==> src/rtl/dma_chan_arbiter_if.sv <==
// Request/grant and DMA start/done signals shared between the channel arbiter and its surroundings.
// The slave modport is the arbiter's view of these signals.
interface dma_chan_arbiter_if #(
  parameter int NCH = 4,
  parameter int IDW = 2
);
  logic [NCH-1:0] req;
  logic [NCH-1:0] ch_mask;
  logic           dma_done;
  logic [NCH-1:0] gnt;
  logic [IDW-1:0] ch_id;
  logic           dma_start;
  logic           busy;
  logic           timeout;

  modport slave (
    input  req, ch_mask, dma_done,
    output gnt, ch_id, dma_start, busy, timeout
  );

  modport master (
    output req, ch_mask, dma_done,
    input  gnt, ch_id, dma_start, busy, timeout
  );
endinterface

==> src/rtl/dma_chan_arbiter.sv <==
// Round-robin arbiter that hands the single DMA engine to one of NCH channels at a time.
// It holds the grant until the engine reports done or the watchdog expires.
//
// state     | meaning
// ----------+---------------------------------------------------------
// S_IDLE    | engine free, arbitrating among eligible requesters
// S_START   | grant registered, issuing the one-cycle dma_start pulse
// S_BUSY    | engine running, waiting for dma_done or watchdog expiry
// S_RELEASE | dropping grant/busy, advancing the round-robin pointer
module dma_chan_arbiter #(
  parameter int NCH     = 4,
  parameter int IDW     = 2,
  parameter int TIMEOUT = 255,
  parameter int TW      = 8
) (
  input  logic               clk,
  input  logic               rst,
  dma_chan_arbiter_if.slave  bus
);

  typedef enum logic [1:0] {
    S_IDLE    = 2'd0,
    S_START   = 2'd1,
    S_BUSY    = 2'd2,
    S_RELEASE = 2'd3
  } state_t;

  localparam logic [TW-1:0]  WDOG_LOAD = TW'(TIMEOUT);
  localparam logic [TW-1:0]  WDOG_ONE  = TW'(1);
  localparam bit             WDOG_EN   = (TIMEOUT != 0);
  localparam logic [IDW-1:0] PTR_RST   = IDW'(NCH - 1);
  localparam logic [NCH-1:0] GNT_ONE   = NCH'(1);

  state_t         r_state;
  logic [NCH-1:0] r_gnt;
  logic [IDW-1:0] r_ch_id;
  logic [IDW-1:0] r_rr_ptr;
  logic           r_dma_start;
  logic           r_busy;
  logic           r_timeout;
  logic [TW-1:0]  r_wdog;

  logic [NCH-1:0] w_elig;
  logic           w_found;
  logic [IDW-1:0] w_sel;
  logic [IDW-1:0] w_idx;

  assign w_elig = bus.req & ~bus.ch_mask;

  // Search starts just after the last-granted channel so it gets lowest priority next time.
  always_comb begin
    w_found = 1'b0;
    w_sel   = '0;
    w_idx   = '0;
    for (int i = 1; i <= NCH; i++) begin
      w_idx = IDW'((int'(r_rr_ptr) + i) % NCH);
      if (!w_found && w_elig[w_idx]) begin
        w_found = 1'b1;
        w_sel   = w_idx;
      end
    end
  end

  always_ff @(posedge clk or negedge rst) begin
    if (!rst) begin
      r_state     <= S_IDLE;
      r_gnt       <= '0;
      r_ch_id     <= '0;
      r_rr_ptr    <= PTR_RST;
      r_dma_start <= 1'b0;
      r_busy      <= 1'b0;
      r_timeout   <= 1'b0;
      r_wdog      <= '0;
    end else begin
      r_dma_start <= 1'b0;
      r_timeout   <= 1'b0;
      case (r_state)
        S_IDLE: begin
          if (w_found) begin
            r_gnt   <= GNT_ONE << w_sel;
            r_ch_id <= w_sel;
            r_busy  <= 1'b1;
            r_state <= S_START;
          end
        end
        S_START: begin
          r_dma_start <= 1'b1;
          r_wdog      <= WDOG_LOAD;
          r_state     <= S_BUSY;
        end
        S_BUSY: begin
          // A done on the expiry cycle wins, so no timeout is reported for it.
          if (bus.dma_done) begin
            r_state <= S_RELEASE;
          end else if (WDOG_EN && (r_wdog == WDOG_ONE)) begin
            r_timeout <= 1'b1;
            r_state   <= S_RELEASE;
          end else if (WDOG_EN) begin
            r_wdog <= r_wdog - WDOG_ONE;
          end
        end
        S_RELEASE: begin
          r_gnt    <= '0;
          r_busy   <= 1'b0;
          r_rr_ptr <= r_ch_id;
          r_state  <= S_IDLE;
        end
        default: begin
          r_state     <= S_IDLE;
          r_gnt       <= '0;
          r_ch_id     <= '0;
          r_dma_start <= 1'b0;
          r_busy      <= 1'b0;
          r_timeout   <= 1'b0;
          r_wdog      <= '0;
        end
      endcase
    end
  end

  assign bus.gnt       = r_gnt;
  assign bus.ch_id     = r_ch_id;
  assign bus.dma_start = r_dma_start;
  assign bus.busy      = r_busy;
  assign bus.timeout   = r_timeout;

endmodule

==> src/flat_wrapper.sv <==
// flat-port wrapper written by rule: the top's interface ports become plain ports
module dma_chan_arbiter_flat 
#(
  parameter int NCH     = 4,
  parameter int IDW     = 2,
  parameter int TIMEOUT = 255,
  parameter int TW      = 8
)
  (clk, rst, bus_req, bus_ch_mask, bus_dma_done, bus_gnt, bus_ch_id, bus_dma_start, bus_busy, bus_timeout);
  dma_chan_arbiter_if #(.NCH(NCH), .IDW(IDW)) bus_i ();
  input  logic clk;
  input  logic rst;
  input wire logic [$bits(bus_i.req)-1:0] bus_req;
  input wire logic [$bits(bus_i.ch_mask)-1:0] bus_ch_mask;
  input wire logic [$bits(bus_i.dma_done)-1:0] bus_dma_done;
  output wire logic [$bits(bus_i.gnt)-1:0] bus_gnt;
  output wire logic [$bits(bus_i.ch_id)-1:0] bus_ch_id;
  output wire logic [$bits(bus_i.dma_start)-1:0] bus_dma_start;
  output wire logic [$bits(bus_i.busy)-1:0] bus_busy;
  output wire logic [$bits(bus_i.timeout)-1:0] bus_timeout;
  assign bus_i.req = bus_req;
  assign bus_i.ch_mask = bus_ch_mask;
  assign bus_i.dma_done = bus_dma_done;
  assign bus_gnt = bus_i.gnt;
  assign bus_ch_id = bus_i.ch_id;
  assign bus_dma_start = bus_i.dma_start;
  assign bus_busy = bus_i.busy;
  assign bus_timeout = bus_i.timeout;
  dma_chan_arbiter #(.NCH(NCH), .IDW(IDW), .TIMEOUT(TIMEOUT), .TW(TW)) u_core (.clk(clk), .rst(rst), .bus(bus_i));
endmodule
==> config.mk <==
export PLATFORM = ihp-sg13g2
export DESIGN_NAME = dma_chan_arbiter_flat
export DESIGN_NICKNAME = d
export VERILOG_FILES = /design/src/rtl/dma_chan_arbiter_if.sv /design/src/rtl/dma_chan_arbiter.sv /design/src/flat_wrapper.sv
export SDC_FILE = /design/constraint.sdc
export NUM_CORES = 1
export LEC_CHECK = 0
export BUFFER_PORTS_ARGS = -buffer_cell sg13g2_buf_2
export CORE_MARGIN = 18
export CORE_UTILIZATION = 45
export CTS_CLUSTER_DIAMETER = 30
export DETAILED_ROUTE_END_ITERATION = 7
export PLACE_DENSITY = 0.67
export SYNTH_ARGS = -nofsm -noshare
export SYNTH_HDL_FRONTEND = slang
export SYNTH_SLANG_ARGS = --single-unit
==> constraint.sdc <==
create_clock -name clk -period 1.24 [get_ports clk]
set_clock_uncertainty 0.15 [all_clocks]
set_input_delay 0.062 -clock clk [delete_from_list [all_inputs] [get_ports clk]]
set_output_delay 0.062 -clock clk [all_outputs]
set_load 0.01 [all_outputs]
==> Implementation_results.wiki, run 1 <==
{| class="wikitable"
! Metric !! Value
|-
| Result of the run || finished clean
|-
| Global-route wire length before repair || 5380 microns
|-
| Nets@finish || between 150 and 200
|-
| Largest delay share family, worst path || buffers and inverters
|-
| Flops & latches, synth || 21
|-
| TritonRoute pass-1 iters || 4
|-
| Initial antenna violation count || 0
|-
| Yosys warns || 1
|-
| Number of inserted diodes || 0
|-
| Worst slew slack as a fraction of its limit || 0.914
|-
| Tap cells || 0
|-
| Placement row count || 16
|-
| Max incr delay on CP || 0.39 ns
|-
| Wire length per cell after detailed routing || approximately 21 microns
|-
| Post-synthesis to final-layout area growth || 20.0%
|-
| Max-slew violation total from the final report || 0
|-
| Max-cap violations || 0
|-
| I/O pin count || 20
|-
| Multiplexer fraction of the synthesized cell area || 0.0193
|-
| Post-detail-place hpwl || 2510 microns
|-
| Fmax achieved || 0.865 GHz
|-
| Portion of the clock cycle consumed by the worst path in the final layout || 0.933
|-
| Simple-gate share of the synthesized area || 0.256
|-
| Routability-driven placement congestion ratio || 0.459
|-
| Number of standard cells after synthesis || 110
|-
| Final routed wirelength across all metal layers || between 3000 and 4000 microns
|-
| Global route total overflow || 0
|-
| Htree depth || 2
|-
| TritonCTS Buffers || 5
|-
| Hold Crit Class || in2reg
|-
| RSZ-0062 raised after global routing || no
|-
| Highest-delay cell along the critical path || dlygate4sd3_1
|-
| Die footprint || 10100 sq um
|-
| Kind of end point of the critical path || flip-flop
|-
| Setup WS pre-CTS || around 0.059 ns
|-
| DRC violation count after routing || 0
|-
| Root Buffer Master || buf_2
|-
| GRT Overall Usage || 0.0514
|-
| Vias in the first global route || a little over 900
|-
| Unique cell type count in the Yosys netlist || 28
|-
| Fraction of final layout cells sized beyond drive strength 1 || 0.190
|-
| Horizontal extent of the die || 101 microns
|-
| Vias after detailed routing || between 800 and 900
|-
| Dominant cell type by area after synthesis || dfrbpq_1
|-
| Number of failing setup endpoints in the final timing report || 0
|-
| DRC marker count from the first detailed-route iteration || 50
|-
| Cell types occupying the most area after synthesis || dfrbpq_1 55%, nand2_1 5.8%, o21ai_1 4.8%
|-
| Sum of negative setup slack || 0 ns
|-
| Max-fanout violation count || 0
|-
| Critical path launch point type || flip-flop
|-
| Time the worst path needs with I/O delays and setup || 1.16 ns
|-
| CTS tree || done
|-
| Compound-cell area share of the yosys netlist || 0.118
|-
| Pin slew with the least headroom to its limit || 0.216 ns
|-
| Fraction of the yosys area taken by sequential cells || 0.546
|-
| Mapped Avg Cell Area || 17.1 sq um
|-
| Largest net degree at the start of global routing || 9
|-
| Static Leak || between 100 and 150 nW
|-
| Buffer depth of the longest clock path || 2
|-
| Number of I/O port buffers || 19
|-
| Post-DRT Antenna Nets || 0
|-
| Final hold vios || 0
|-
| Source-to-sink clock delay at the later pin of the worst-skew pair || 0.20 ns
|-
| Mean number of vias per cell || 5.82
|-
| Die Ht || 101 microns
|-
| Xor-xnor portion of the synthesized cell area || 0.0231
|-
| Data arrival time of the worst path || 1.08 ns
|-
| Crit path required time || 1.17 ns
|-
| Power density cells || 927 nW/um^2
|-
| Clock-pin slew reported for the worst setup and hold paths after clock tree synthesis || 0.06 ns
|-
| Number of buffers and inverters on the critical path || 2
|-
| Reg-to-reg slack, setup || 0.08 ns
|-
| Worst VDD drop || 6.62 mV
|-
| Starting density of the core || 0.484
|-
| Critical path class || reg2reg
|-
| Cell area after synthesis || 1880 sq um
|-
| Crit Path Max Fanout || 5
|-
| Number of nets in the synthesized netlist || between 100 and 150
|-
| Post-route worst setup slack || 0.0836 ns
|-
| Share of Yosys cell area claimed by the top area cell type || 0.546
|-
| Cell Chain, Critical Path || buf_1 > nand2b_1 > dlygate4sd3_1 > a22oi_1
|-
| Main combinational cell family by area after synthesis || simple AND/OR/NAND/NOR gates
|-
| CTS sink cnt || 21
|-
| Core region area || approximately 3900 sq um
|}
-- stage by stage --
stage	power, mW	cell area (sq um)	hold WS [ns]	cells	utilization
floorplan	1.63	1880	0.00901	110	-
global placement	1.83	2120	0.126	139	0.545
detailed placement	1.85	2120	0.135	139	0.545
CTS	2.11	2250	0.0297	151	0.577
global route	2.23	2260	0.0516	153	0.581
finish	2.10	2260	0.0406	153	0.581
-- cells by family after synthesis --
logic type,count (synthesis)
DFF,21
and+or+nand+nor,52
buffers and inverters,10
muxes,2
AOI/OAI and AO/OA,22
xor gates and xnor gates,3
-- report_power, final --
| part | total, mW | internal (mW) | switching [mW] |
|---|---|---|---|
| logic | 0.585 | 0.270 | 0.315 |
| clock network | 0.233 | 0.0877 | 0.145 |
| registers | 1.28 | 1.17 | 0.103 |
-- metal layers --
| layer | up-vias | routed length, microns | global-route usage |
|---|---|---|---|
| Metal1 | 479 | - | - |
| Metal2 | 396 | 1660 | 0.128 |
| Metal3 | 16 | 1530 | 0.0833 |
| Metal4 | 0 | 77 | 0 |
| Metal5 | - | 0 | 0 |
-- placed cells by master, fill, tap and decap left out, drive strengths merged --
cell and instances:
a22oi 5, nand4 2, nand2 15, a21o 1, dlygate4sd3 4, xor2 3, a221oi 1, and2 3
nand3 3, buf 39, nor4 2, nand2b 7, o21ai 10, dfrbpq 21, nor2b 5, nor3 6
and3 2, a21oi 5, nor2 5, nand3b 2, inv 10, mux2 2
-- worst register-to-register path, delay by kind of cell (launching register included) --
kind	cells	stage delay [ns]
buf+inv	2	0.52
simple gates	1	0.07
compound gates	1	0.07
flops	1	0.23
-- timing repair --
action,in CTS,in global routing
setup endpoints to repair,0,1
hold buffers,4,0
setup buffers,0,2
gates resized for setup,0,0
hold endpoints to repair,9,0
-- sequential cells by signal, indices dropped and copies added, names as in the netlist --
signal,cells
u_core.bus.busy,1
u_core.bus.ch_id,2
u_core.bus.dma_start,1
u_core.bus.gnt,4
u_core.bus.timeout,1
u_core.r_rr_ptr,2
u_core.r_state,2
u_core.r_wdog,8
-- synthesized netlist by cell type --
library cell / count
nor4_1: 1
inv_1: 7
nand3_1: 3
a21o_1: 1
nor2_1: 4
a22oi_1: 5
a21oi_2: 1
dfrbpq_1: 21
nor2b_2: 1
nor2_2: 1
and2_1: 3
nor3_2: 1
a21oi_1: 4
nand4_1: 2
nand3b_1: 2
nor3_1: 5
nor2b_1: 4
buf_1: 1
mux2_1: 2
xor2_1: 3
nand2_1: 15
buf_4: 1
a221oi_1: 1
nand2b_1: 7
buf_2: 1
nor4_2: 1
o21ai_1: 10
and3_1: 2
-- layout make-up --
type	instances	area, sq um
clock buffer	5	45.4
clock inverter	3	16.3
fill	216	1630
inverter	7	38.1
multi-input combinational	79	786
sequential	21	1030
timing repair buffer	38	347
-- path summary, 6_finish.rpt --
check                      cells past startpoint         startpoint                 to
max                                            4  u_core.r_state[1]   u_core.r_wdog[0]
max reg2reg                                    4  u_core.r_state[1]   u_core.r_wdog[0]
min in group asynchronous                      2                rst   u_core.r_wdog[4]
min reg2reg                                    1   u_core.r_wdog[5]   u_core.r_wdog[5]
min                                            5       bus_dma_done   u_core.r_wdog[2]
max in group asynchronous                      3                rst  u_core.r_state[0]
(Power assumes the default switching activity.)
==> run 2, diff against run 1 <==
- MAX_ROUTING_LAYER: unset -> Metal4
==> run 2 against run 1 <==
Net effect:
- sequential power barely moved
- die area did not move
- utilization did not move
- clock power barely moved
- worst setup slack got worse by 0.0063 ns
- non-clock buffer count did not move
- register-to-register slack barely moved
- power barely moved
- maximum frequency fell by 0.54%
- sequential share of layout area did not move
- critical endpoint unchanged
==> Implementation_results.wiki, run 2 (synthesis results as in run 1) <==
{| class="wikitable"
! Metric !! Value
|-
| Crit Path Max Fanout || 5 (unchanged)
|-
| Post-route standard cell area excluding fillers || 2260 sq um (unchanged)
|-
| Max-slew violation total from the final report || 0 (unchanged)
|-
| TritonRoute pass-1 iters || 4 (unchanged)
|-
| Logic gate share of total power || 0.278 (about the same)
|-
| Data arrival time of the worst path || 1.09 ns (about the same)
|-
| GRT Overall Usage || 0.0716 (+0.0202)
|-
| Power density cells || 927 nW/um^2 (about the same)
|-
| Fraction of Metal2 tracks used by global routing || 0.128 (unchanged)
|-
| Worst hold margin || 0.0390 ns (-0.00165 ns)
|-
| Metal3 track demand over resource in global routing || 0.0833 (unchanged)
|-
| Highest-delay cell along the critical path || dlygate4sd3_1
|-
| Reg-to-reg slack, setup || 0.08 ns (about the same)
|-
| Power share of the sequential group || 0.609 (about the same)
|-
| Routability-driven placement congestion ratio || 0.565 (+23%)
|-
| Leading cell type in the layout, fill and taps excluded || buf_2
|-
| Switching portion of total power || 0.269 (about the same)
|-
| CTS tree || done
|-
| Horizontal extent of the die || 101 microns (unchanged)
|-
| Reg2Reg Depth || 4 (unchanged)
|-
| Final hold vios || 0 (unchanged)
|-
| Source-to-sink clock delay at the later pin of the worst-skew pair || 0.20 ns (about the same)
|-
| Die Ht || 101 microns (unchanged)
|-
| Number of I/O port buffers || 19 (unchanged)
|-
| Initial antenna violation count || 0 (unchanged)
|-
| DRC violation count after routing || 0 (unchanged)
|-
| Placement row count || 16 (unchanged)
|-
| Core region area || 3890 sq um (unchanged)
|-
| Worst slew slack as a fraction of its limit || 0.915 (+0.00128)
|-
| Internal power component || 1.53 mW (about the same)
|-
| Number of failing setup endpoints in the final timing report || 0 (unchanged)
|-
| Max incr delay on CP || 0.39 ns (about the same)
|-
| Global route total overflow || 0 (unchanged)
|-
| Routing usage on Metal4 || 0 (unchanged)
|-
| FF-to-FF End || u_core.r_wdog[0]
|-
| Multi-input combinational cell area || 786 sq um (unchanged)
|-
| Highest-count cells in the layout ignoring fill and taps || 24 x buf_2, 21 x dfrbpq_1, 15 x nand2_1, 15 x buf_1
|-
| Sum of negative setup slack || 0 ns (unchanged)
|-
| Portion of the clock cycle consumed by the worst path in the final layout || 0.938 (+0.00505)
|-
| Max-cap violations || 0 (unchanged)
|-
| Htree depth || 2 (unchanged)
|-
| Die footprint || 10100 sq um (unchanged)
|-
| I/O pin count || 20 (unchanged)
|-
| RSZ-0062 raised after global routing || no
|-
| Post-detail-place hpwl || 2510 microns (unchanged)
|-
| Setup WS pre-CTS || 0.0591 ns (unchanged)
|-
| Starting density of the core || 0.484 (unchanged)
|-
| Largest net degree at the start of global routing || 9 (unchanged)
|-
| Vias after detailed routing || 891 (unchanged)
|-
| DRC marker count from the first detailed-route iteration || 42 (-16%)
|-
| Post-route worst setup slack || 0.0773 ns (-0.00626 ns)
|-
| Root Buffer Master || buf_2
|-
| Fraction of final layout cells sized beyond drive strength 1 || 0.190 (unchanged)
|-
| Result of the run || finished clean
|-
| Cell Chain, Critical Path || buf_1 > nand2b_1 > dlygate4sd3_1 > a22oi_1
|-
| Largest register FFs || 8 (unchanged)
|-
| Buffer depth of the longest clock path || 2 (unchanged)
|-
| Nets@finish || 163 (unchanged)
|-
| Wire length per cell after detailed routing || 21.3 microns (-0.31%)
|-
| Clock group share of total power || 0.112 (about the same)
|-
| TritonCTS Buffers || 5 (unchanged)
|-
| Power, Total || 2.09 mW (about the same)
|-
| Crit path required time || 1.17 ns (about the same)
|-
| Clock-pin slew reported for the worst setup and hold paths after clock tree synthesis || 0.06 ns (about the same)
|-
| Startpoint of the worst-slack reg-to-reg timing path || u_core.r_state[1]
|-
| Fmax achieved || 0.860 GHz (-0.54%)
|-
| Worst VDD drop || 6.63 mV (+0.14%)
|-
| Time the worst path needs with I/O delays and setup || 1.16 ns (+0.00626 ns)
|-
| Vias in the first global route || 941 (+0.75%)
|-
| Post-DRT Antenna Nets || 0 (unchanged)
|-
| Mean number of vias per cell || 5.82 (unchanged)
|-
| Busiest grt layer || Metal2
|-
| Largest delay share family, worst path || buffers and inverters
|-
| Pin slew with the least headroom to its limit || 0.213 ns (-0.00322 ns)
|-
| Global-route wire length before repair || 5370 microns (-0.13%)
|-
| Number of inserted diodes || 0 (unchanged)
|-
| Critical path launch point type || flip-flop
|-
| Filler instances || 216 (unchanged)
|-
| Critical path class || reg2reg
|-
| Hold Crit Class || in2reg
|-
| Register bank with the most flops || u_core.r_wdog
|-
| Post-placement cell area || 2120 sq um (unchanged)
|-
| Number of buffers and inverters on the critical path || 2 (unchanged)
|-
| Switching power || 0.563 mW (about the same)
|-
| Endpoint of the worst hold path || u_core.r_wdog[2]
|-
| Tap cells || 0 (unchanged)
|-
| FF/Latch Area || 1030 sq um (unchanged)
|-
| Final routed wirelength across all metal layers || 3260 microns (-0.31%)
|-
| Hold path startpoint || bus_dma_done
|-
| Post-synthesis to final-layout area growth || 20.0% (unchanged)
|-
| Hold Path Stages || 5 (unchanged)
|-
| Max-fanout violation count || 0 (unchanged)
|-
| Kind of end point of the critical path || flip-flop
|-
| Static Leak || 114 nW (unchanged)
|-
| CTS sink cnt || 21 (unchanged)
|}
==> run 2: cell counts in the layout (fill, tap and decap cells not counted) <==
Identical to the previous run, type by type.
==> run 2: worst max path at each step <==
| stage | from | end | slack (ns) | cells past startpoint |
|---|---|---|---|---|
| after floorplan | u_core.r_state[0] | u_core.r_wdog[4] | 0.18 | 5 |
| after global placement | u_core.r_state[1] | u_core.r_wdog[7] | 0.14 | 5 |
| after detailed placement | u_core.r_state[0] | u_core.r_wdog[4] | 0.06 | 5 |
| after CTS | u_core.r_state[0] | u_core.r_wdog[4] | 0.04 | 5 |
| after global routing | u_core.r_state[0] | u_core.r_wdog[5] | 0.01 | 6 |
| final | u_core.r_state[1] | u_core.r_wdog[0] | 0.08 | 4 |
==> run 2: worst register-to-register path, stage delays in order (launching register included) <==
cell and delay, ns:
dfrbpq_1 0.23, buf_1 0.14, nand2b_1 0.07, dlygate4sd3_1 0.39
a22oi_1 0.07
==> run 2: what timing repair did <==
action	in CTS	in global routing
setup endpoints to repair	0	1
hold buffers	4	0
endpoints found under the hold margin	9	0
gates resized for setup	0	0
setup buffers	0	2
==> run 2: power groups by stage <==
stage / clock, mW / combinational [mW] / sequential, mW
2_1_floorplan: 0 / 0.338 / 1.29
3_3_place_gp: 0 / 0.546 / 1.29
3_5_place_dp: 0 / 0.556 / 1.30
4_1_cts: 0.242 / 0.586 / 1.28
5_1_grt: 0.271 / 0.662 / 1.29
6_report: 0.235 / 0.583 / 1.28
==> run 2: layer usage <==
metal,part of all wire,wire [microns]
Metal5,0,0
Metal4,0.032,105
Metal3,0.46,1520
Metal2,0.50,1640
==> run 2: layout make-up <==
class                           count  area share
Sequential cell                    21       0.455
Multi-Input combinational cell     79       0.348
Timing Repair Buffer               38       0.153
Clock buffer                        5      0.0201
Inverter                            7      0.0169
Clock inverter                      3     0.00722
==> run 2: stage by stage <==
stage,instances,utilization
after floorplan,110,-
after global placement,139,0.545
after detailed placement,139,0.545
after CTS,151,0.577
after global routing,153,0.581
final,153,0.581
